This run uses the IHP SG13G2 PDK with a modified .lib file. The gates' delay, capacitance and power values were changed, so the results differ from those of the original IHP SG13G2. The other PDK files (.lef, .gds, wire RC) are unchanged.

[config.mk]
export PLATFORM = ihp-sg13g2
export DESIGN_NAME = mul_unit
export DESIGN_NICKNAME = d
export VERILOG_FILES = /design/src/rtl/arm_pkg.sv /design/src/rtl/mul_unit.sv
export SDC_FILE = /design/constraint.sdc
export NUM_CORES = 1
export LEC_CHECK = 0
export BUFFER_PORTS_ARGS = -buffer_cell sg13g2_buf_4
export CORE_MARGIN = 20
export CORE_UTILIZATION = 45
export CTS_CLUSTER_DIAMETER = 60
export CTS_CLUSTER_SIZE = 4
export DETAILED_ROUTE_END_ITERATION = 7
export LIB_FILES = /design/modified/sg13g2_stdcell_typ_1p20V_25C.lib
export PLACE_DENSITY = 0.69
export SLEW_MARGIN = 5
export SYNTH_ARGS = -nofsm -noshare
export SYNTH_HDL_FRONTEND = slang
export SYNTH_SLANG_ARGS = --single-unit
[constraint.sdc]
create_clock -name clk -period 2 [get_ports clk]
set_input_delay 0.4 -clock clk [delete_from_list [all_inputs] [get_ports clk]]
set_output_delay 0.4 -clock clk [all_outputs]
set_load 0.05 [all_outputs]
[src/rtl/arm_pkg.sv]
// Shared ARM core definitions: datapath widths, the PC register index and
// the multiply unit state encoding.
package arm_pkg;

    localparam int WORD_SIZE  = 32;
    localparam int ADDR_WIDTH = 4;
    localparam int PC_INDEX   = 15;

    typedef enum logic [1:0] {
        MUL_IDLE = 2'd0,
        MUL_MUL  = 2'd1,
        MUL_WB   = 2'd2
    } mul_state_e;

endpackage

[src/rtl/mul_unit.sv]
// Radix-2 iterative shift-add multiplier for MUL/MLA with register-file
// writeback and optional N/Z update. Define MUL_EARLY_TERM_EN to stop once no multiplier bits remain.
module mul_unit
    import arm_pkg::mul_state_e;
    import arm_pkg::MUL_IDLE;
    import arm_pkg::MUL_MUL;
    import arm_pkg::MUL_WB;
#(
    parameter int WORD_SIZE  = arm_pkg::WORD_SIZE,
    parameter int ADDR_WIDTH = arm_pkg::ADDR_WIDTH
) (
    input  logic                  clk,
    input  logic                  reset,
    input  logic                  start,
    input  logic                  accumulate,
    input  logic                  set_flags,
    input  logic [ADDR_WIDTH-1:0] dest,
    input  logic [WORD_SIZE-1:0]  op_m,
    input  logic [WORD_SIZE-1:0]  op_s,
    input  logic [WORD_SIZE-1:0]  op_acc,
    output logic                  busy,
    output logic                  rd_we,
    output logic [WORD_SIZE-1:0]  rd_out,
    output logic [ADDR_WIDTH-1:0] write_rd,
    output logic                  cpsr_nz_we,
    output logic [1:0]            cpsr_nz
);

    localparam logic [ADDR_WIDTH-1:0] PC_ADDR = ADDR_WIDTH'(arm_pkg::PC_INDEX);

    mul_state_e             state_reg;
    logic [WORD_SIZE-1:0]   prod_reg;
    logic [WORD_SIZE-1:0]   mcand_reg;
    logic [WORD_SIZE-1:0]   mplier_reg;
    logic [4:0]             iter_reg;
    logic [ADDR_WIDTH-1:0]  dest_reg;
    logic                   set_flags_reg;
    logic                   busy_reg;
    logic                   rd_we_reg;
    logic [WORD_SIZE-1:0]   rd_out_reg;
    logic [ADDR_WIDTH-1:0]  write_rd_reg;
    logic                   cpsr_nz_we_reg;
    logic [1:0]             cpsr_nz_reg;

    logic [WORD_SIZE-1:0]   prod_next;
    logic [WORD_SIZE-1:0]   mplier_next;
    logic                   last_step;

    always_comb begin
        prod_next   = mplier_reg[0] ? (prod_reg + mcand_reg) : prod_reg;
        mplier_next = mplier_reg >> 1;
`ifdef MUL_EARLY_TERM_EN
        last_step   = (mplier_next == '0) || (iter_reg == 5'd31);
`else
        last_step   = (iter_reg == 5'd31);
`endif
    end

    always_ff @(posedge clk) begin
        if (reset) begin
            state_reg      <= MUL_IDLE;
            prod_reg       <= '0;
            mcand_reg      <= '0;
            mplier_reg     <= '0;
            iter_reg       <= '0;
            dest_reg       <= '0;
            set_flags_reg  <= 1'b0;
            busy_reg       <= 1'b0;
            rd_we_reg      <= 1'b0;
            rd_out_reg     <= '0;
            write_rd_reg   <= '0;
            cpsr_nz_we_reg <= 1'b0;
            cpsr_nz_reg    <= 2'b00;
        end else begin
            rd_we_reg      <= 1'b0;
            cpsr_nz_we_reg <= 1'b0;
            case (state_reg)
                MUL_IDLE: begin
                    if (start) begin
                        prod_reg      <= accumulate ? op_acc : '0;
                        mcand_reg     <= op_m;
                        mplier_reg    <= op_s;
                        iter_reg      <= '0;
                        dest_reg      <= dest;
                        set_flags_reg <= set_flags;
                        busy_reg      <= 1'b1;
                        state_reg     <= MUL_MUL;
                    end
                end
                MUL_MUL: begin
                    prod_reg   <= prod_next;
                    mcand_reg  <= mcand_reg << 1;
                    mplier_reg <= mplier_next;
                    iter_reg   <= iter_reg + 5'd1;
                    if (last_step) begin
                        // Outputs are registered here so they are valid throughout the WB cycle.
                        state_reg      <= MUL_WB;
                        rd_out_reg     <= prod_next;
                        write_rd_reg   <= dest_reg;
                        rd_we_reg      <= (dest_reg != PC_ADDR);
                        cpsr_nz_we_reg <= set_flags_reg;
                        cpsr_nz_reg    <= {prod_next[WORD_SIZE-1], (prod_next == '0)};
                    end
                end
                MUL_WB: begin
                    busy_reg  <= 1'b0;
                    state_reg <= MUL_IDLE;
                end
                default: begin
                    busy_reg  <= 1'b0;
                    state_reg <= MUL_IDLE;
                end
            endcase
        end
    end

    assign busy       = busy_reg;
    assign rd_we      = rd_we_reg;
    assign rd_out     = rd_out_reg;
    assign write_rd   = write_rd_reg;
    assign cpsr_nz_we = cpsr_nz_we_reg;
    assign cpsr_nz    = cpsr_nz_reg;

endmodule
[ihp-sg13g2_excerpts/config.mk]
# From ihp-sg13g2/config.mk (excerpt)
# The design's config.mk overrides what is set with ?=.
export DONT_USE_CELLS += \
sg13g2_lgcp_1 \
sg13g2_sighold \
sg13g2_slgcp_1 \
sg13g2_dfrbp_2
export IO_PLACER_V ?= Metal2
export IO_PLACER_H ?= Metal3
export CORE_MARGIN ?= 17.5
export PLACE_DENSITY ?= 0.65
export MIN_ROUTING_LAYER    ?= Metal2
export MAX_ROUTING_LAYER    ?= Metal5
[ihp-sg13g2_excerpts/tech.lef]
# From ihp-sg13g2/lef/sg13g2_tech.lef (excerpt)
LAYER Metal1
  TYPE ROUTING ;
  DIRECTION HORIZONTAL ;
  PITCH 0.42 ;
  WIDTH 0.16 ;
END Metal1
LAYER Metal2
  TYPE ROUTING ;
  DIRECTION VERTICAL ;
  PITCH 0.48 ;
  WIDTH 0.20 ;
END Metal2
LAYER Metal3
  TYPE ROUTING ;
  DIRECTION HORIZONTAL ;
  PITCH 0.42 ;
  WIDTH 0.20 ;
END Metal3
LAYER Metal4
  TYPE ROUTING ;
  DIRECTION VERTICAL ;
  PITCH 0.48 ;
  WIDTH 0.20 ;
END Metal4
LAYER Metal5
  TYPE ROUTING ;
  DIRECTION HORIZONTAL ;
  PITCH 0.42 ;
  WIDTH 0.20 ;
END Metal5
# From ihp-sg13g2/lef/sg13g2_stdcell.lef (excerpt)
SITE CoreSite
  CLASS CORE ;
  SIZE 0.48 BY 3.78 ;
END CoreSite
[ihp-sg13g2_excerpts/setRC.tcl]
# From ihp-sg13g2/setRC.tcl (excerpt)
# Resistance in kohm and capacitance in pF, per um of wire. Final timing uses extracted values instead.
set_layer_rc -layer Metal2 -resistance 2.53519E-03 -capacitance 1.69121E-04
set_layer_rc -layer Metal3 -resistance 1.54329E-03 -capacitance 1.82832E-04
set_layer_rc -layer Metal4 -resistance 6.31424E-04 -capacitance 1.66454E-04
set_layer_rc -layer Metal5 -resistance 6.84051E-04 -capacitance 8.57431E-05
set_wire_rc -signal -resistance 2.07259E-03 -capacitance 1.73072E-04
set_wire_rc -clock -resistance 2.48603E-03 -capacitance 1.44812E-04
[ihp-sg13g2_excerpts/modified/cells.lib]
/* modified .lib: these are not the original PDK's values */
/* Excerpt of the modified library that the flow read. It holds, for a selection of cell families,
   the type with the most instances after synthesis of the first run. Some cells of the worst setup
   path after layout of the first run are included. Delay tables are given for some arcs of that
   path, cut to the rows and columns near its slews and loads. Of an arc's conditions, only those
   that set its delay on the path are kept. The other tables are samples, cut to their first index
   points. Other cells, attributes and tables are omitted. */
/* /design/modified/sg13g2_stdcell_typ_1p20V_25C.lib (modified) */
library (sg13g2_stdcell_typ_1p20V_25C) {
  delay_model : table_lookup;
  capacitive_load_unit (1,pf);
  leakage_power_unit : "1pW";
  time_unit : "1ns";
  voltage_unit : "1V";
  input_threshold_pct_fall : 50;
  input_threshold_pct_rise : 50;
  nom_voltage : 1.2;
  output_threshold_pct_fall : 50;
  output_threshold_pct_rise : 50;
  slew_lower_threshold_pct_fall : 20;
  slew_lower_threshold_pct_rise : 20;
  slew_upper_threshold_pct_fall : 80;
  slew_upper_threshold_pct_rise : 80;
  power_lut_template (POWER_7x7ds1) {
    variable_1 : input_transition_time;
    variable_2 : total_output_net_capacitance;
  }
  lu_table_template (TIMING_DELAY_7x7ds1) {
    variable_1 : input_net_transition;
    variable_2 : total_output_net_capacitance;
  }
  power_lut_template (passive_POWER_7x1ds1) {
    variable_1 : input_transition_time;
  }
  cell (sg13g2_a21oi_1) {
    area : 9.072;
    cell_leakage_power : 103.029;
    pin (Y) {
      direction : "output";
      function : "!((A1*A2)+B1)";
      internal_power () {
        related_pin : "B1";
        rise_power (POWER_7x7ds1) {
          index_1 ("0.0186, 0.0966, 0.174");
          index_2 ("0.001, 0.0234");
          values ( \
            "0.00240321, 0.0028827", \
            "0.00233951, 0.00261601", \
            "0.00250454, 0.00253398" \
          );
        }
      }
    }
    pin (A1) {
      direction : "input";
      capacitance : 0.00421949;
    }
    pin (A2) {
      direction : "input";
      capacitance : 0.00426929;
    }
    pin (B1) {
      direction : "input";
      capacitance : 0.00402961;
    }
  }
  cell (sg13g2_a221oi_1) {
    area : 14.5152;
    pin (Y) {
      direction : "output";
      function : "!((A1*A2)+(B1*B2)+C1)";
      timing () {
        related_pin : "A2";
        timing_sense : negative_unate;
        timing_type : combinational;
        when : "(A1 * B1 * !B2 * !C1)";
        cell_rise (TIMING_DELAY_7x7ds1) {
          index_1 ("0.0186, 0.0966, 0.174");
          index_2 ("0.001, 0.0234");
          values ( \
            "0.096083, 0.257806", \
            "0.120599, 0.28334", \
            "0.137255, 0.30231" \
          );
        }
      }
    }
    pin (A1) {
      direction : "input";
      capacitance : 0.00415317;
    }
    pin (A2) {
      direction : "input";
      capacitance : 0.00420346;
    }
    pin (B1) {
      direction : "input";
      capacitance : 0.00409434;
    }
    pin (B2) {
      direction : "input";
      capacitance : 0.00422883;
    }
    pin (C1) {
      direction : "input";
      capacitance : 0.00399826;
    }
  }
  cell (sg13g2_and2_1) {
    area : 9.072;
    cell_leakage_power : 189.902;
    pin (X) {
      direction : "output";
      function : "(A*B)";
      timing () {
        related_pin : "A";
        timing_sense : positive_unate;
        timing_type : combinational;
        cell_rise (TIMING_DELAY_7x7ds1) {
          index_1 ("0.0186, 0.0966");
          index_2 ("0.001, 0.0234");
          values ( \
            "0.0430934, 0.0878033", \
            "0.0640167, 0.109359" \
          );
        }
      }
    }
    pin (A) {
      direction : "input";
      capacitance : 0.00289852;
    }
    pin (B) {
      direction : "input";
      capacitance : 0.00289118;
    }
  }
  cell (sg13g2_buf_1) {
    area : 7.2576;
    cell_leakage_power : 109.214;
    pin (X) {
      direction : "output";
      function : "A";
      timing () {
        related_pin : "A";
        timing_sense : positive_unate;
        timing_type : combinational;
        cell_rise (TIMING_DELAY_7x7ds1) {
          index_1 ("0.0966, 0.174, 0.3294");
          index_2 ("0.001, 0.0234");
          values ( \
            "0.0738471, 0.132813", \
            "0.0923713, 0.151993", \
            "0.118288, 0.180407" \
          );
        }
      }
    }
    pin (A) {
      direction : "input";
      capacitance : 0.00226339;
    }
  }
  cell (sg13g2_dfrbpq_1) {
    area : 48.9888;
    cell_leakage_power : 423.728;
    pin (Q) {
      direction : "output";
      function : "IQ";
      timing () {
        related_pin : "CLK";
        timing_sense : non_unate;
        timing_type : rising_edge;
        cell_rise (TIMING_DELAY_7x7ds1) {
          index_1 ("0.0186, 0.0966");
          index_2 ("0.001, 0.0234, 0.039, 0.0648");
          values ( \
            "0.114108, 0.161736, 0.193357, 0.245822", \
            "0.141535, 0.189582, 0.221288, 0.273492" \
          );
        }
      }
    }
    pin (CLK) {
      direction : "input";
      capacitance : 0.00293586;
      internal_power () {
        rise_power (passive_POWER_7x1ds1) {
          index_1 ("0.0186, 0.0966");
          values ( \
            "0.0148027, 0.0142851" \
          );
        }
      }
    }
    pin (D) {
      direction : "input";
      capacitance : 0.0015048;
    }
    pin (RESET_B) {
      direction : "input";
      capacitance : 0.00539186;
    }
    ff (IQ,IQN) {
      clear : "RESET_B'";
      clocked_on : "CLK";
      next_state : "D";
    }
  }
  cell (sg13g2_inv_1) {
    area : 5.4432;
    cell_leakage_power : 53.5527;
    pin (Y) {
      direction : "output";
      function : "!(A)";
      timing () {
        related_pin : "A";
        timing_sense : negative_unate;
        timing_type : combinational;
        cell_rise (TIMING_DELAY_7x7ds1) {
          index_1 ("0.0186, 0.0966, 0.174");
          index_2 ("0.001, 0.0234");
          values ( \
            "0.013984, 0.0577299", \
            "0.0270867, 0.0866177", \
            "0.0336323, 0.1095" \
          );
        }
      }
    }
    pin (A) {
      direction : "input";
      capacitance : 0.00312552;
    }
  }
  cell (sg13g2_mux2_1) {
    area : 18.144;
    cell_leakage_power : 216.778;
    pin (X) {
      direction : "output";
      function : "(!S*A0)+(S*A1)";
      timing () {
        related_pin : "A0";
        timing_sense : positive_unate;
        timing_type : combinational;
        cell_rise (TIMING_DELAY_7x7ds1) {
          index_1 ("0.0186, 0.0966, 0.174");
          index_2 ("0.001, 0.0234");
          values ( \
            "0.0894269, 0.169364", \
            "0.129626, 0.209939", \
            "0.156981, 0.238305" \
          );
        }
      }
    }
    pin (A0) {
      direction : "input";
      capacitance : 0.00272494;
    }
    pin (A1) {
      direction : "input";
      capacitance : 0.00282692;
    }
    pin (S) {
      direction : "input";
      capacitance : 0.0049493;
    }
  }
  cell (sg13g2_nand2_1) {
    area : 7.2576;
    cell_leakage_power : 64.184;
    pin (Y) {
      direction : "output";
      function : "!(A*B)";
      internal_power () {
        related_pin : "B";
        rise_power (POWER_7x7ds1) {
          index_1 ("0.0186, 0.0966");
          index_2 ("0.001, 0.0234, 0.039");
          values ( \
            "0.00297313, 0.00319801, 0.00316039", \
            "0.00274062, 0.00299052, 0.00299844" \
          );
        }
      }
    }
    pin (A) {
      direction : "input";
      capacitance : 0.00282821;
    }
    pin (B) {
      direction : "input";
      capacitance : 0.00291856;
    }
  }
  cell (sg13g2_nand3b_1) {
    area : 12.7008;
    pin (Y) {
      direction : "output";
      function : "!(!A_N*B*C)";
      timing () {
        related_pin : "B";
        timing_sense : negative_unate;
        timing_type : combinational;
        cell_fall (TIMING_DELAY_7x7ds1) {
          index_1 ("0.0186, 0.0966");
          index_2 ("0.001, 0.0234");
          values ( \
            "0.0477968, 0.163557", \
            "0.0688737, 0.192048" \
          );
        }
      }
    }
    pin (A_N) {
      direction : "input";
      capacitance : 0.00217811;
    }
    pin (B) {
      direction : "input";
      capacitance : 0.00291363;
    }
    pin (C) {
      direction : "input";
      capacitance : 0.00293004;
    }
  }
  cell (sg13g2_nor2_1) {
    area : 7.2576;
    cell_leakage_power : 66.3388;
    pin (Y) {
      direction : "output";
      function : "!(A+B)";
    }
    pin (A) {
      direction : "input";
      capacitance : 0.00282783;
    }
    pin (B) {
      direction : "input";
      capacitance : 0.00271473;
    }
  }
  cell (sg13g2_nor4_1) {
    area : 10.8864;
    pin (Y) {
      direction : "output";
      function : "!(A+B+C+D)";
      timing () {
        related_pin : "B";
        timing_sense : negative_unate;
        timing_type : combinational;
        cell_rise (TIMING_DELAY_7x7ds1) {
          index_1 ("0.0186, 0.0966, 0.174");
          index_2 ("0.001, 0.0234");
          values ( \
            "0.0887784, 0.302253", \
            "0.108828, 0.323286", \
            "0.122236, 0.340089" \
          );
        }
      }
    }
    pin (A) {
      direction : "input";
      capacitance : 0.00277768;
    }
    pin (B) {
      direction : "input";
      capacitance : 0.00279279;
    }
    pin (C) {
      direction : "input";
      capacitance : 0.00276427;
    }
    pin (D) {
      direction : "input";
      capacitance : 0.00263431;
    }
  }
  cell (sg13g2_o21ai_1) {
    area : 9.072;
    cell_leakage_power : 154.501;
    pin (Y) {
      direction : "output";
      function : "!((A1+A2)*B1)";
      timing () {
        related_pin : "A2";
        timing_sense : negative_unate;
        timing_type : combinational;
        cell_rise (TIMING_DELAY_7x7ds1) {
          index_1 ("0.0186, 0.0966");
          index_2 ("0.001, 0.0234");
          values ( \
            "0.0426932, 0.157946", \
            "0.0641651, 0.183954" \
          );
        }
      }
    }
    pin (A1) {
      direction : "input";
      capacitance : 0.00330412;
    }
    pin (A2) {
      direction : "input";
      capacitance : 0.00327379;
    }
    pin (B1) {
      direction : "input";
      capacitance : 0.00314544;
    }
  }
  cell (sg13g2_or2_1) {
    area : 9.072;
    cell_leakage_power : 87.3202;
    pin (X) {
      direction : "output";
      function : "(A+B)";
      timing () {
        related_pin : "A";
        timing_sense : positive_unate;
        timing_type : combinational;
        cell_rise (TIMING_DELAY_7x7ds1) {
          index_1 ("0.0186, 0.0966, 0.174");
          index_2 ("0.001, 0.0234, 0.039");
          values ( \
            "0.0383294, 0.0831919, 0.112726", \
            "0.0636007, 0.108819, 0.13839", \
            "0.079898, 0.125708, 0.15525" \
          );
        }
      }
    }
    pin (A) {
      direction : "input";
      capacitance : 0.00234531;
    }
    pin (B) {
      direction : "input";
      capacitance : 0.00218226;
    }
  }
  cell (sg13g2_tiehi) {
    area : 7.2576;
    cell_leakage_power : 45.8722;
    pin (L_HI) {
      direction : "output";
      function : "1";
    }
  }
  cell (sg13g2_xnor2_1) {
    area : 14.5152;
    cell_leakage_power : 169.447;
    pin (Y) {
      direction : "output";
      function : "!(A^B)";
    }
    pin (A) {
      direction : "input";
      capacitance : 0.00562179;
    }
    pin (B) {
      direction : "input";
      capacitance : 0.00508831;
    }
  }
  cell (sg13g2_xor2_1) {
    area : 14.5152;
    pin (X) {
      direction : "output";
      function : "(A^B)";
      timing () {
        related_pin : "B";
        timing_sense : positive_unate;
        timing_type : combinational;
        when : "!A";
        cell_rise (TIMING_DELAY_7x7ds1) {
          index_1 ("0.0186, 0.0966, 0.174");
          index_2 ("0.001, 0.0234");
          values ( \
            "0.0860876, 0.233849", \
            "0.122102, 0.272361", \
            "0.146588, 0.296935" \
          );
        }
      }
    }
    pin (A) {
      direction : "input";
      capacitance : 0.00574527;
    }
    pin (B) {
      direction : "input";
      capacitance : 0.00513561;
    }
  }
}
# results with the modified .lib
### Word level (Yosys, flattened, before mapping)

Index checks and enable logic that the tools add are counted.

* memory bits (read-only): 0
* bits in registers: 149
* memories: 0
* output and inout port bits: 41
* bits in writable memories: 0
* input port bits: 105
* logic and storage cells: 46
* latch bits: 0

* shifts and indexed selects: 0
* muxes and demuxes: 15
* divide/modulo/power cells: 0
* equality and inequality tests: 5
* multipliers: 0
* bitwise logic cells: 2
* reductions and logical operators: 9
* add/subtract/negate cells: 2
* order comparisons: 0

Operators by type and width (number)
* one-hot mux 32 bit (2 select lines): 3
* 2-to-1 mux 32 bit: 5
* adder 32 bit: 1
* zero test 32 bit: 1
* one-hot mux 5 bit (2 select lines): 1
* AND reduction 2 bit: 5
* adder 5 x 1 -> 5 bit (second input constant): 1
* equality test 5 bit (second input constant): 1
* 2-to-1 mux 5 bit: 1
* 2-to-1 mux 2 bit: 2
* inequality test 2 bit (second input constant): 2
* inequality test 4 bit (second input constant): 1
* one-hot mux 2 bit (2 select lines): 1
* OR reduction 3 bit: 1
* equality test 2 x 1 -> 1 bit (second input constant): 1
* zero test 2 bit: 1
* NOT 1 bit: 2
* one-hot mux 1 bit (2 select lines): 1
* nonzero test 2 bit: 1
* 2-to-1 mux 1 bit: 1

### Logic depth before layout (Yosys ltp)

Gate-level depths: netlist of the first run.

* depth in word-level cells: 3
* gate-level depth with buffers: 18

### Worst setup path after synthesis of the first run

OpenSTA, ideal clock, no wires.

* kind: register -> register
* from: reg prod_reg[8]
* to: reg cpsr_nz_reg[0] (netlist: cpsr_nz[0])
* data arrival time: 1.861 ns
* setup slack: 0.049 ns
* period minus slack after synthesis: 1.951 ns
* cell stages (with the launch flop): 19
* required time: 1.910 ns
* buffers on the path: 3
* setup time: 0.090 ns
* cells stage by stage: dfrbpq_1 -> buf_4 -> xor2_1 -> and2_1 -> o21ai_1 -> nand4_1 -> buf_4 -> a21oi_2 -> a21oi_2 -> a21o_1 -> a21o_1 -> buf_4 -> a221oi_1 -> a221oi_1 -> nand3b_1 -> o21ai_1 -> xor2_1 -> nand4_1 -> o21ai_1

* cells in the longest elaborated chain, start to end: 3

RTL lines
* from (decl): RTL line mul_unit.sv:32 `logic [WORD_SIZE-1:0] prod_reg;`
* from (signal assigned): RTL line mul_unit.sv:80 `prod_reg <= accumulate ? op_acc : '0;`
* from (signal assigned): RTL line mul_unit.sv:91 `prod_reg <= prod_next;`
* adder 32 bit: RTL line mul_unit.sv:50 `prod_next = mplier_reg[0] ? (prod_reg + mcand_reg) : prod_reg;`
* 2-to-1 mux 32 bit (*): RTL line mul_unit.sv:50
* zero test 32 bit (*): RTL line mul_unit.sv:102 `cpsr_nz_reg <= {prod_next[WORD_SIZE-1], (prod_next == '0)};`
* to (signal assigned): RTL line mul_unit.sv:102
* to (decl): RTL line mul_unit.sv:43 `logic [1:0] cpsr_nz_reg;`

Every way passes the cells marked *; elsewhere a longest branch is shown, timed or not.
A chain may end at the register's enable or synchronous reset.

### Final worst setup path of the first run

* from: reg prod_reg[5]
* to: reg rd_out_reg[31] (netlist: rd_out[31])

* cells in the longest elaborated chain, start to end: 2

RTL lines
* adder 32 bit: RTL line mul_unit.sv:50
* 2-to-1 mux 32 bit: RTL line mul_unit.sv:50
* to (signal assigned): RTL line mul_unit.sv:98 `rd_out_reg <= prod_next;`
* to (decl): RTL line mul_unit.sv:40 `logic [WORD_SIZE-1:0] rd_out_reg;`

Every way passes these cells.

### Use of the excerpt's cells after synthesis of the first run

Cells by type
* nand2_1: number 210, total area 1524.1 µm²
* nor2_1: number 204, total area 1480.6 µm²
* a21oi_1: number 198, total area 1796.3 µm²
* dfrbpq_1: number 148, total area 7250.3 µm²
* buf_1: number 123, total area 892.7 µm²
* o21ai_1: number 61, total area 553.4 µm²
* xnor2_1: number 40, total area 580.6 µm²
* and2_1: number 24, total area 217.7 µm²
* xor2_1: number 22, total area 319.3 µm²
* inv_1: number 20, total area 108.9 µm²
* or2_1: number 17, total area 154.2 µm²
* a221oi_1: number 15, total area 217.7 µm²
* nor4_1: number 9, total area 98.0 µm²
* nand3b_1: number 6, total area 76.2 µm²
* mux2_1: number 3, total area 54.4 µm²
* tiehi: number 1, total area 7.3 µm²
* types not in the excerpt (16): number 201, total area 2134.8 µm²
* total: number 1302, total area 17466.4 µm²

### Cell delays on the worst setup path of the routed design of the first run

Loads are pin plus wire capacitance. Wire resistance can move a delay away from a plain table lookup.

* kind: register -> register
* launch clock arrival: 0.3214 ns

Arcs
* dfrbpq_1: arc CLK to Q, edges rise to rise, wire delay to the input 0.0000 ns, input transition 0.0245 ns, load capacitance 0.0258 pF, arc delay 0.1686 ns, arrival at the output 0.4900 ns
* nor2_1: arc A to Y, edges rise to fall, wire delay to the input 0.0004 ns, input transition 0.0808 ns, load capacitance 0.0042 pF, arc delay 0.0445 ns, arrival at the output 0.5349 ns
* nor4_1: arc B to Y, edges fall to rise, wire delay to the input 0.0000 ns, input transition 0.0281 ns, load capacitance 0.0056 pF, arc delay 0.1356 ns, arrival at the output 0.6705 ns
* a22oi_1: arc A1 to Y, edges rise to fall, wire delay to the input 0.0000 ns, input transition 0.1222 ns, load capacitance 0.0045 pF, arc delay 0.0812 ns, arrival at the output 0.7518 ns
* buf_2: arc A to X, edges fall to fall, wire delay to the input 0.0001 ns, input transition 0.0554 ns, load capacitance 0.0329 pF, arc delay 0.1076 ns, arrival at the output 0.8594 ns
* a21oi_2: arc A1 to Y, edges fall to rise, wire delay to the input 0.0008 ns, input transition 0.0560 ns, load capacitance 0.0143 pF, arc delay 0.0769 ns, arrival at the output 0.9371 ns
* a21oi_2: arc A2 to Y, edges rise to fall, wire delay to the input 0.0001 ns, input transition 0.0700 ns, load capacitance 0.0179 pF, arc delay 0.0787 ns, arrival at the output 1.0159 ns
* a21o_1: arc A1 to X, edges fall to fall, wire delay to the input 0.0002 ns, input transition 0.0582 ns, load capacitance 0.0194 pF, arc delay 0.1290 ns, arrival at the output 1.1451 ns
* a221oi_1: arc A2 to Y, edges fall to rise, wire delay to the input 0.0006 ns, input transition 0.0619 ns, load capacitance 0.0050 pF, arc delay 0.1387 ns, arrival at the output 1.2844 ns
* a21o_1: arc A1 to X, edges rise to rise, wire delay to the input 0.0000 ns, input transition 0.1052 ns, load capacitance 0.0112 pF, arc delay 0.1229 ns, arrival at the output 1.4074 ns
* buf_4: arc A to X, edges rise to rise, wire delay to the input 0.0002 ns, input transition 0.0480 ns, load capacitance 0.0273 pF, arc delay 0.0962 ns, arrival at the output 1.5037 ns
* o21ai_1: arc A2 to Y, edges rise to fall, wire delay to the input 0.0002 ns, input transition 0.0387 ns, load capacitance 0.0203 pF, arc delay 0.0943 ns, arrival at the output 1.5982 ns
* buf_1: arc A to X, edges fall to fall, wire delay to the input 0.0002 ns, input transition 0.1079 ns, load capacitance 0.0046 pF, arc delay 0.0869 ns, arrival at the output 1.6854 ns
* nand4_1: arc B to Y, edges fall to rise, wire delay to the input 0.0000 ns, input transition 0.0241 ns, load capacitance 0.0036 pF, arc delay 0.0346 ns, arrival at the output 1.7201 ns
* nand3b_1: arc B to Y, edges rise to fall, wire delay to the input 0.0000 ns, input transition 0.0565 ns, load capacitance 0.0062 pF, arc delay 0.0860 ns, arrival at the output 1.8061 ns
* o21ai_1: arc A2 to Y, edges fall to rise, wire delay to the input 0.0000 ns, input transition 0.0670 ns, load capacitance 0.0096 pF, arc delay 0.1016 ns, arrival at the output 1.9077 ns
* xor2_1: arc B to X, edges rise to rise, wire delay to the input 0.0001 ns, input transition 0.0949 ns, load capacitance 0.0099 pF, arc delay 0.1807 ns, arrival at the output 2.0884 ns
* buf_1: arc A to X, edges rise to rise, wire delay to the input 0.0001 ns, input transition 0.1251 ns, load capacitance 0.0052 pF, arc delay 0.0917 ns, arrival at the output 2.1802 ns
* a21oi_1: arc A2 to Y, edges rise to fall, wire delay to the input 0.0000 ns, input transition 0.0304 ns, load capacitance 0.0026 pF, arc delay 0.0444 ns, arrival at the output 2.2247 ns

* data arrival time: 2.2247 ns
* required time: 2.2368 ns
* setup slack: 0.0121 ns

# results with the modified .lib
==> impl_metrics.py, run 1 <==
metrics = {
    "pwr": {
        "vdd_ir_drop_max_mv": 26.7,
        "power.density_nw_per_um2": 514,
        "switching_share_pct": 15.9,
        "pwr-share-clk_pct": 40.0,
        "p_leak_nw": 879,
        "p_int_mw": 9.86,
        "p_sw_mw": 1.87,
        "seqPwrFrac_pct": 49.2,
        "pwr-share-comb_pct": 10.8,
    },
    "clocking": {
        "htreeDepth": 5,
        "cts_tree": "done",
        "clk_latency_ns": 0.33,
        "cts_sinks": 148,
        "clk_pin_slew_ns": 0.02,
        "cts_buffer_depth": 3,
        "cts-root-buf": "buf_8",
        "cts_buffers": 49,
    },
    "drt": {
        "via_per_inst": 5.61,
        "drtAntennaViolNets": 0,
        "first_pass_iters": 5,
        "wl_per_cell_microns": 23.6,
        "routed_wl_microns": 40700,
        "drcViolationCount": 0,
        "vias": 9687,
        "drt_iter0_markers": 488,
    },
    "floorplanning": {
        "initial_core_util_pct": 46.0,
        "coreArea_sq_um": 37900,
        "io_pins": 146,
        "die_area_sq_um": 56200,
        "fp-row-count": 51,
        "tapCellCount": 0,
        "die_h_microns": 237,
        "die_x_microns": 237,
    },
    "worst_setup_path": {
        "critPathMaxFanout": 7,
        "crit_arrival_ns": 2.22,
        "end_kind": "flop",
        "worst_setup_path_start_kind": "flop",
        "critPathLaunch": "prod_reg[5]$_SDFFE_PP0P_",
        "critPathTopFamily": "compound AO/OA/AOI/OAI gates",
        "rr_startpoint": "prod_reg[5]$_SDFFE_PP0P_",
        "crit_buf_inv": 4,
        "cp.required_ns": 2.24,
        "cpMaxStageDelayCell": "xor2_1",
        "r2r_end": "rd_out[31]$_SDFFE_PP0P_",
        "r2r_slack_ns": 0.01,
        "path_cells": "nor2_1 > nor4_1 > a22oi_1 > buf_2 > a21oi_2 > a21oi_2 > a21o_1 > a221oi_1 > a21o_1 > buf_4 > o21ai_1 > buf_1 > nand4_1 > nand3b_1 > o21ai_1 > xor2_1 > buf_1 > a21oi_1",
        "slowest_delay_ns": 0.18,
        "r2r_cells": 18,
        "crit_type": "flop to flop",
    },
    "synthesis": {
        "synth_comb_area_leader": "simple AND/OR/NAND/NOR gates",
        "synth-compound-area-share_pct": 17.3,
        "yosys.cell_types.count": 32,
        "synth-xor-area-share_pct": 5.15,
        "synth.area.mux_share_pct": 0.312,
        "yosys_register_bits": 148,
        "ys_seq_area_share_pct": 41.5,
        "yosysWarnings": 1,
        "synth-simple-area-share_pct": 28.5,
        "synthCells": 1302,
        "avgSynthCellArea_sq_um": 13.4,
        "synth_area_sq_um": 17500,
    },
    "finish": {
        "num_antenna_cells": 0,
        "final_layout_size_suffix_gt1_share_pct": 13.7,
        "fill_cells": 2164,
        "layout_commonest_cell": "nand2_1",
        "utilization_pct": 60.1,
        "final_cell_mix": "nand2_1, nor2_1, buf_1, a21oi_1",
        "nets": 1822,
        "syn_to_final_growth_pct": 30.6,
    },
    "timing": {
        "fmax_mhz": 503,
        "period_minus_slack_ns": 1.99,
        "fin_ws_ns": 0.0121,
        "worstMarginPinSlew_ns": 0.372,
        "final-setup-viol-count": 0,
        "slew_headroom_pct": 85.2,
        "drv_slew": 0,
        "clock_skew_ns": 0.0167,
        "hold_viol": 0,
        "rsz0062_at_grt": "yes",
        "fin_crit_sh_pct": 99.4,
        "drv_fanout": 1,
        "hold_slack_ns": 0.186,
    },
    "grt": {
        "globalRouteOverflowTotal": 0,
        "antenna_found_initial": 0,
        "grt.total_usage_pct": 9.52,
        "grt_max_degree": 17,
        "grt_pass1_wl_microns": 62600,
        "grt_pass1_vias": 9787,
    },
    "placement": {
        "hpwlAfterDp_microns": 32600,
        "pre_cts_ws_ns": -0.0289,
        "gp_congestion": 0.541,
        "port_buffers": 145,
    },
    "min_path": {
        "hold_start": "set_flags_reg$_SDFFE_PP0P_",
        "hold_path_class": "flop to flop",
        "holdPathStages": 1,
        "hold_end": "cpsr_nz_we$_SDFF_PP0_",
    },
    "status": {
        "failed_checks": "fanout limit",
        "status": "finished, violations left",
    },
    "run": {
        "maxCapViolCount": 0,
    },
}
==> cell families after synthesis <==
| logic type | Yosys count |
|---|---|
| AOI/OAI and AO/OA | 313 |
| muxes | 3 |
| xor gates and xnor gates | 62 |
| other | 1 |
| buffers and inverters | 162 |
| DFF | 148 |
| and+or+nand+nor | 613 |
==> worst max path at each step <==
stage,end,slack (ns),cells after the start
floorplan,cpsr_nz[0]$_SDFFE_PP0P_,0.05,18
global placement,cpsr_nz[0]$_SDFFE_PP0P_,0.04,15
detailed placement,cpsr_nz[0]$_SDFFE_PP0P_,-0.03,15
CTS,cpsr_nz[0]$_SDFFE_PP0P_,0.003,15
global route,cpsr_nz[0]$_SDFFE_PP0P_,-0.09,18
finish,rd_out[31]$_SDFFE_PP0P_,0.01,18
==> repair_timing <==
item,in CTS,in global routing
hold buffers,0,0
setup buffers,0,30
setup endpoints to repair,0,12
gates resized for setup,0,29
==> metrics by stage <==
| step | instances | TNS [ns] | area [sq um] | total power, mW |
|---|---|---|---|---|
| 4_1_cts | 1699 | 0 | 22400 | 11.7 |
| 3_5_place_dp | 1638 | -0.0289 | 20900 | 7.02 |
| 6_report | 1727 | 0 | 22800 | 11.7 |
| 3_3_place_gp | 1638 | 0 | 20900 | 7.01 |
| 2_1_floorplan | 1449 | 0 | 18500 | 6.59 |
| 5_1_grt | 1727 | -0.239 | 22800 | 12.1 |
==> power groups by stage <==
stage          sequential (mW)  clock, mW  combinational (mW)
5_1_grt                   5.79       4.88                1.39
3_3_place_gp              5.80          0                1.21
2_1_floorplan             5.73          0               0.868
3_5_place_dp              5.80          0                1.22
4_1_cts                   5.77       4.73                1.22
6_report                  5.77       4.69                1.26
==> per-layer routing <==
layer,vias to the layer above,GRT usage (%),routed length (microns)
Metal1,5162,-,-
Metal2,4289,22.5,20100
Metal3,236,16.1,18900
Metal4,0,0.141,1770
Metal5,-,0,0
==> cells in the mapped netlist <==
cell / number / area, sq um
nand2_1: 210 / 1520
nor2_1: 204 / 1480
a21oi_1: 198 / 1800
dfrbpq_1: 148 / 7250
buf_1: 123 / 893
o21ai_1: 61 / 553
nor3_1: 41 / 372
xnor2_1: 40 / 581
nand3_1: 37 / 336
and2_1: 24 / 218
xor2_1: 22 / 319
a22oi_1: 21 / 228
inv_1: 20 / 109
nand4_1: 19 / 207
or2_1: 17 / 154
a21o_1: 15 / 191
a221oi_1: 15 / 218
nand2b_1: 14 / 127
and3_1: 12 / 152
buf_4: 11 / 160
nor4_1: 9 / 98.0
nor2b_1: 8 / 72.6
buf_2: 7 / 63.5
nand3b_1: 6 / 76.2
or3_1: 4 / 50.8
a21oi_2: 3 / 43.5
and4_1: 3 / 43.5
mux2_1: 3 / 54.4
or4_1: 3 / 43.5
nor2_2: 2 / 21.8
buf_8: 1 / 23.6
tiehi: 1 / 7.26
==> cell type report <==
type                       count  area, sq um  area share, %
multi-input combinational    991         9040           39.6
inverter                      20          109          0.477
tie                          148         1070           4.71
clock buffer                  49         1500           6.60
timing repair buffer         359         3740           16.4
clock inverter                12         65.3          0.286
sequential                   148         7270           31.9
No activity file was read; power rests on OpenSTA's default activity.
==> run 2, diff against run 1 <==
- REMOVE_ABC_BUFFERS: not set -> 1
# results with the modified .lib
==> run 2 against run 1 <==
The run ends with fanout limit, setup timing unresolved; hold slack better by 0.00055 ns; clock power about the same; clock skew down 0.0099 ns; via count about the same; routed wire length down 0.25%; utilization down 0.096 points; die area unchanged; largest power group unchanged.
==> impl_metrics.py, run 2 (synthesis results as in run 1) <==
metrics = {
    "status": {
        "status": "finished, violations left",
        "failed_checks": "fanout limit, setup timing",
    },
    "finish": {
        "regArea_sq_um": 7280,
        "multi_input_area_sq_um": 9070,
        "syn_to_final_growth_pct": 30.4,
        "num_antenna_cells": 0,
        "final_cell_mix": "nand2_1, nor2_1, buf_1, a21oi_1, tiehi",
        "layout_commonest_cell": "nand2_1",
        "final_layout_size_suffix_gt1_share_pct": 14.2,
        "final_area_sq_um": 22800,
        "fill_cells": 2159,
        "nets": 1821,
    },
    "timing": {
        "hold_slack_ns": 0.187,
        "drv_slew": 0,
        "drv_fanout": 1,
        "fin_ws_ns": -0.0259,
        "rsz0062_at_grt": "yes",
        "fin_crit_sh_pct": 101,
        "worstMarginPinSlew_ns": 0.393,
        "clock_skew_ns": 0.00676,
        "period_minus_slack_ns": 2.03,
        "hold_viol": 0,
        "final-setup-viol-count": 2,
        "fmax_mhz": 494,
        "slew_headroom_pct": 84.3,
    },
    "floorplanning": {
        "die_x_microns": 237,
        "io_pins": 146,
        "initial_core_util_pct": 46.0,
        "die_h_microns": 237,
        "die_area_sq_um": 56200,
        "fp-row-count": 51,
        "tapCellCount": 0,
        "coreArea_sq_um": 37900,
    },
    "clocking": {
        "cts-root-buf": "buf_8",
        "cts_buffers": 49,
        "htreeDepth": 5,
        "cts_sinks": 148,
        "cts_buffer_depth": 3,
        "clk_pin_slew_ns": 0.02,
        "cts_tree": "done",
        "clk_latency_ns": 0.32,
    },
    "drt": {
        "metal2_length_microns": 21200,
        "wl_metal4_microns": 1580,
        "drcViolationCount": 0,
        "vias": 9679,
        "dr_wl_metal3_microns": 17800,
        "wl_per_cell_microns": 23.5,
        "routed_wl_microns": 40600,
        "drt_iter0_markers": 467,
        "drtAntennaViolNets": 0,
        "first_pass_iters": 4,
        "via_per_inst": 5.61,
    },
    "grt": {
        "globalRouteOverflowTotal": 0,
        "antenna_found_initial": 0,
        "grt_pass1_vias": 9796,
        "grt_max_degree": 17,
        "grt.total_usage_pct": 9.53,
        "grt_pass1_wl_microns": 63100,
    },
    "pwr": {
        "p_leak_nw": 876,
        "p_total_mw": 11.7,
        "power.density_nw_per_um2": 515,
        "vdd_ir_drop_max_mv": 12.5,
    },
    "worst_setup_path": {
        "worst_setup_path_start_kind": "flop",
        "cp.required_ns": 2.23,
        "crit_arrival_ns": 2.26,
        "cpMaxStageDelayCell": "o21ai_1",
        "critPathMaxFanout": 6,
        "slowest_delay_ns": 0.18,
        "end_kind": "flop",
        "crit_top_cell": "o21ai_1",
        "crit_type": "flop to flop",
        "path_cells": "xor2_1 > nand3_1 > buf_1 > nor2_2 > or4_1 > a21oi_2 > a21oi_2 > o21ai_1 > a221oi_1 > o21ai_1 > a221oi_1 > nand3b_1 > o21ai_1 > xor2_1 > buf_1 > a21oi_1",
    },
    "min_path": {
        "hold_path_class": "flop to flop",
    },
    "placement": {
        "place_area_sq_um": 20900,
        "hpwlAfterDp_microns": 31900,
        "gp_congestion": 0.534,
        "port_buffers": 145,
    },
    "run": {
        "maxCapViolCount": 0,
    },
}
## run 2: critical path: cells and delay by family (launching register included)
family | cells | cell delay (ns)
xor+xnor | 2 | 0.30
buf+inv | 2 | 0.17
simple gates | 4 | 0.39
flops | 1 | 0.14
compound gates | 8 | 0.94
## run 2: layout make-up
class,count,area share (%)
clock buffers,49,6.61
clock inverters,12,0.287
inverters,20,0.478
multi-input cells,991,39.8
flip-flops and latches,148,32.0
tie cells,148,4.72
repair buffers,358,16.1
## run 2: path summary, 6_finish.rpt
path	to	slack, ns	start	depth (start not counted)
setup / recovery	rd_out[31]$_SDFFE_PP0P_	-0.03	mcand_reg[12]$_SDFFE_PP0P_	16
setup reg to reg	rd_out[31]$_SDFFE_PP0P_	-0.03	mcand_reg[12]$_SDFFE_PP0P_	16
hold reg to reg	cpsr_nz_we$_SDFF_PP0_	0.19	set_flags_reg$_SDFFE_PP0P_	1
hold / removal	cpsr_nz_we$_SDFF_PP0_	0.19	set_flags_reg$_SDFFE_PP0P_	1
## run 2: repair_timing
action / 4_1_cts / 5_1_grt
hold endpoints to repair: 0 / 0
gates resized for setup: 3 / 33
setup buffers: 8 / 16
pin swaps: 10 / 38
cloned: 0 / 0
endpoints found under the setup margin: 2 / 15
hold buffers: 0 / 0
## run 2: report_power, final
| group | switching [mW] | internal [mW] | total, mW |
|---|---|---|---|
| registers | 0.118 | 5.66 | 5.78 |
| clock network | 1.11 | 3.58 | 4.68 |
| logic | 0.641 | 0.619 | 1.26 |
## run 2: stage by stage
step | instances | utilization, % | TNS [ns] | setup WS [ns]
6_report | 1726 | 60.0 | -0.0461 | -0.0259
4_1_cts | 1712 | 59.4 | 0 | 0.00221
3_5_place_dp | 1643 | 55.1 | -0.126 | -0.123
2_1_floorplan | 1307 | - | -227.35 | -2.86
5_1_grt | 1726 | 60.0 | -0.964 | -0.148
3_3_place_gp | 1643 | 55.1 | -0.0744 | -0.0744
## run 2: layer usage
layer | up-vias | share of wire, % | track usage, %
Metal5 | - | 0.096 | 0
Metal4 | 8 | 3.9 | 0.516
Metal3 | 257 | 44 | 15.6
Metal2 | 4253 | 52 | 22.8
Metal1 | 5161 | - | -
==> run 3, diff against run 2 <==
- BUFFER_PORTS_ARGS: -buffer_cell sg13g2_buf_4 -> -buffer_cell sg13g2_buf_2
- SKIP_CTS_REPAIR_TIMING: not set -> 1
# results with the modified .lib
==> run 3 against run 2 <==
Largest cell class unchanged; register-to-register slack got worse by 0.03 ns; the flow still finishes with violations (fanout limit, setup timing); final cell count increased by 0.93%; sequential power barely moved; sequential cell count unchanged; critical path type unchanged; total power is 0.46% lower; sequential share of layout area up 0.80 points; largest power group unchanged; critical path depth rose by 2; critical endpoint is now cpsr_nz[0]$_SDFFE_PP0P_; clock-buffer cell count unchanged.
==> impl_metrics.py, run 3 (synthesis results as in run 1) <==
metrics = {
    "drt": {
        "wl_per_cell_microns": 23.7,
        "drtAntennaViolNets": 0,
        "routed_wl_microns": 41200,
        "drt_iter0_markers": 571,
        "wl_metal4_microns": 1570,
        "drcViolationCount": 0,
        "metal2_length_microns": 21600,
        "via_per_inst": 5.69,
        "dr_wl_metal3_microns": 18000,
        "first_pass_iters": 5,
        "vias": 9907,
    },
    "pwr": {
        "power.density_nw_per_um2": 527,
        "seqPwrFrac_pct": 49.4,
        "p_int_mw": 9.81,
        "pwr-share-clk_pct": 40.1,
        "switching_share_pct": 15.9,
        "pwr-share-comb_pct": 10.5,
        "p_total_mw": 11.7,
        "p_sw_mw": 1.86,
        "vdd_ir_drop_max_mv": 7.27,
        "p_leak_nw": 893,
    },
    "finish": {
        "final_layout_size_suffix_gt1_share_pct": 14.1,
        "fill_cells": 2169,
        "final_cell_mix": "nand2_1, buf_1, nor2_1, a21oi_1, buf_2",
        "num_antenna_cells": 0,
        "syn_to_final_growth_pct": 26.9,
        "nets": 1837,
        "utilization_pct": 58.4,
        "layout_commonest_cell": "nand2_1",
    },
    "min_path": {
        "hold_end": "cpsr_nz_we$_SDFF_PP0_",
        "holdPathStages": 1,
        "hold_path_class": "flop to flop",
        "hold_start": "set_flags_reg$_SDFFE_PP0P_",
    },
    "status": {
        "failed_checks": "fanout limit, setup timing",
        "status": "finished, violations left",
    },
    "timing": {
        "fin_crit_sh_pct": 103,
        "clock_skew_ns": 0.00509,
        "fmax_mhz": 486,
        "fin_ws_ns": -0.0555,
        "drv_slew": 0,
        "hold_viol": 0,
        "rsz0062_at_grt": "yes",
        "slew_headroom_pct": 85.9,
        "worstMarginPinSlew_ns": 0.353,
        "drv_fanout": 1,
        "final-setup-viol-count": 1,
        "period_minus_slack_ns": 2.06,
        "hold_slack_ns": 0.189,
    },
    "worst_setup_path": {
        "critPathMaxFanout": 4,
        "path_cells": "xor2_1 > and2_1 > o21ai_1 > nand4_1 > buf_2 > a21oi_2 > a21oi_2 > o21ai_1 > buf_1 > a22oi_1 > a221oi_1 > buf_2 > a21oi_2 > nor4_2 > nand4_1 > nor4_2 > nand4_1 > o21ai_1",
        "worst_setup_path_start_kind": "flop",
        "end_kind": "flop",
        "crit_type": "flop to flop",
        "rr_startpoint": "mcand_reg[8]$_SDFFE_PP0P_",
        "cp.required_ns": 2.23,
        "cpMaxStageDelayCell": "a221oi_1",
        "slowest_delay_ns": 0.18,
        "crit_arrival_ns": 2.29,
        "r2r_cells": 18,
        "r2r_end": "cpsr_nz[0]$_SDFFE_PP0P_",
        "r2r_slack_ns": -0.06,
    },
    "run": {
        "maxCapViolCount": 0,
    },
    "placement": {
        "hpwlAfterDp_microns": 32600,
        "port_buffers": 145,
        "gp_congestion": 0.531,
    },
    "floorplanning": {
        "io_pins": 146,
        "tapCellCount": 0,
        "die_h_microns": 237,
        "die_area_sq_um": 56200,
        "coreArea_sq_um": 37900,
        "fp-row-count": 51,
        "initial_core_util_pct": 46.0,
        "die_x_microns": 237,
    },
    "clocking": {
        "clk_pin_slew_ns": 0.02,
        "cts_tree": "done",
        "cts_sinks": 148,
        "cts_buffers": 49,
        "htreeDepth": 5,
        "clk_latency_ns": 0.33,
        "cts_buffer_depth": 3,
        "cts-root-buf": "buf_8",
    },
    "grt": {
        "globalRouteOverflowTotal": 0,
        "grt.total_usage_pct": 9.64,
        "grt_pass1_vias": 9931,
        "grt_pass1_wl_microns": 63900,
        "antenna_found_initial": 0,
        "grt_max_degree": 17,
    },
}
-- run 3: changes by cell type in the layout (fill, tap and decap cells not counted), sizes merged --
cell and delta:
buf +16
-- run 3: how the worst max path moves through the flow --
stage,start,endpoint,slack (ns),cells past startpoint
6_report,mcand_reg[8]$_SDFFE_PP0P_,cpsr_nz[0]$_SDFFE_PP0P_,-0.06,18
5_1_grt,prod_reg[8]$_SDFFE_PP0P_,cpsr_nz[0]$_SDFFE_PP0P_,-0.18,19
4_1_cts,mcand_reg[1]$_SDFFE_PP0P_,cpsr_nz[0]$_SDFFE_PP0P_,-0.06,16
3_5_place_dp,mcand_reg[1]$_SDFFE_PP0P_,cpsr_nz[0]$_SDFFE_PP0P_,-0.05,16
3_3_place_gp,mcand_reg[1]$_SDFFE_PP0P_,cpsr_nz[0]$_SDFFE_PP0P_,0.01,16
2_1_floorplan,start,prod_reg[1]$_SDFFE_PP0P_,-2.86,5
-- run 3: metal layers --
layer | GRT usage (%) | part of all wire (%) | up-vias
Metal5 | 0 | 0 | -
Metal4 | 0.187 | 3.8 | 0
Metal3 | 15.4 | 44 | 271
Metal2 | 23.8 | 52 | 4431
Metal1 | - | - | 5205
-- run 3: layout make-up --
class	instances	area, sq um	share of cell area (%)
clock inverters	12	65.3	0.295
inverters	20	109	0.491
clock buffers	49	1500	6.79
flip-flops and latches	148	7260	32.8
multi-input cells	991	9080	41.0
repair buffers	374	3070	13.8
tie cells	148	1070	4.85
-- run 3: power groups by stage --
stage | combinational [mW] | clock (mW) | sequential (mW)
finish | 1.23 | 4.67 | 5.77
floorplan | 0.757 | 0 | 5.80
CTS | 1.19 | 4.71 | 5.76
global placement | 1.17 | 0 | 5.79
global route | 1.35 | 4.87 | 5.78
detailed placement | 1.18 | 0 | 5.80
-- run 3: critical path, delay by kind of cell (launching register included) --
kind / cells / cell delay (ns)
AO/OA/AOI/OAI: 8 / 0.73
XOR/XNOR: 1 / 0.13
flip-flops: 1 / 0.14
AND/OR/NAND/NOR: 6 / 0.67
buffers and inverters: 3 / 0.32
-- run 3: stage by stage --
stage	instance area [sq um]	TNS [ns]	std cells	setup slack, ns
after global placement	20300	0	1662	0.0122
after global routing	22200	-0.526	1742	-0.177
after CTS	21900	-0.101	1723	-0.0643
final	22200	-0.0555	1742	-0.0555
after detailed placement	20300	-0.0759	1662	-0.0506
after floorplan	17400	-227.35	1307	-2.86
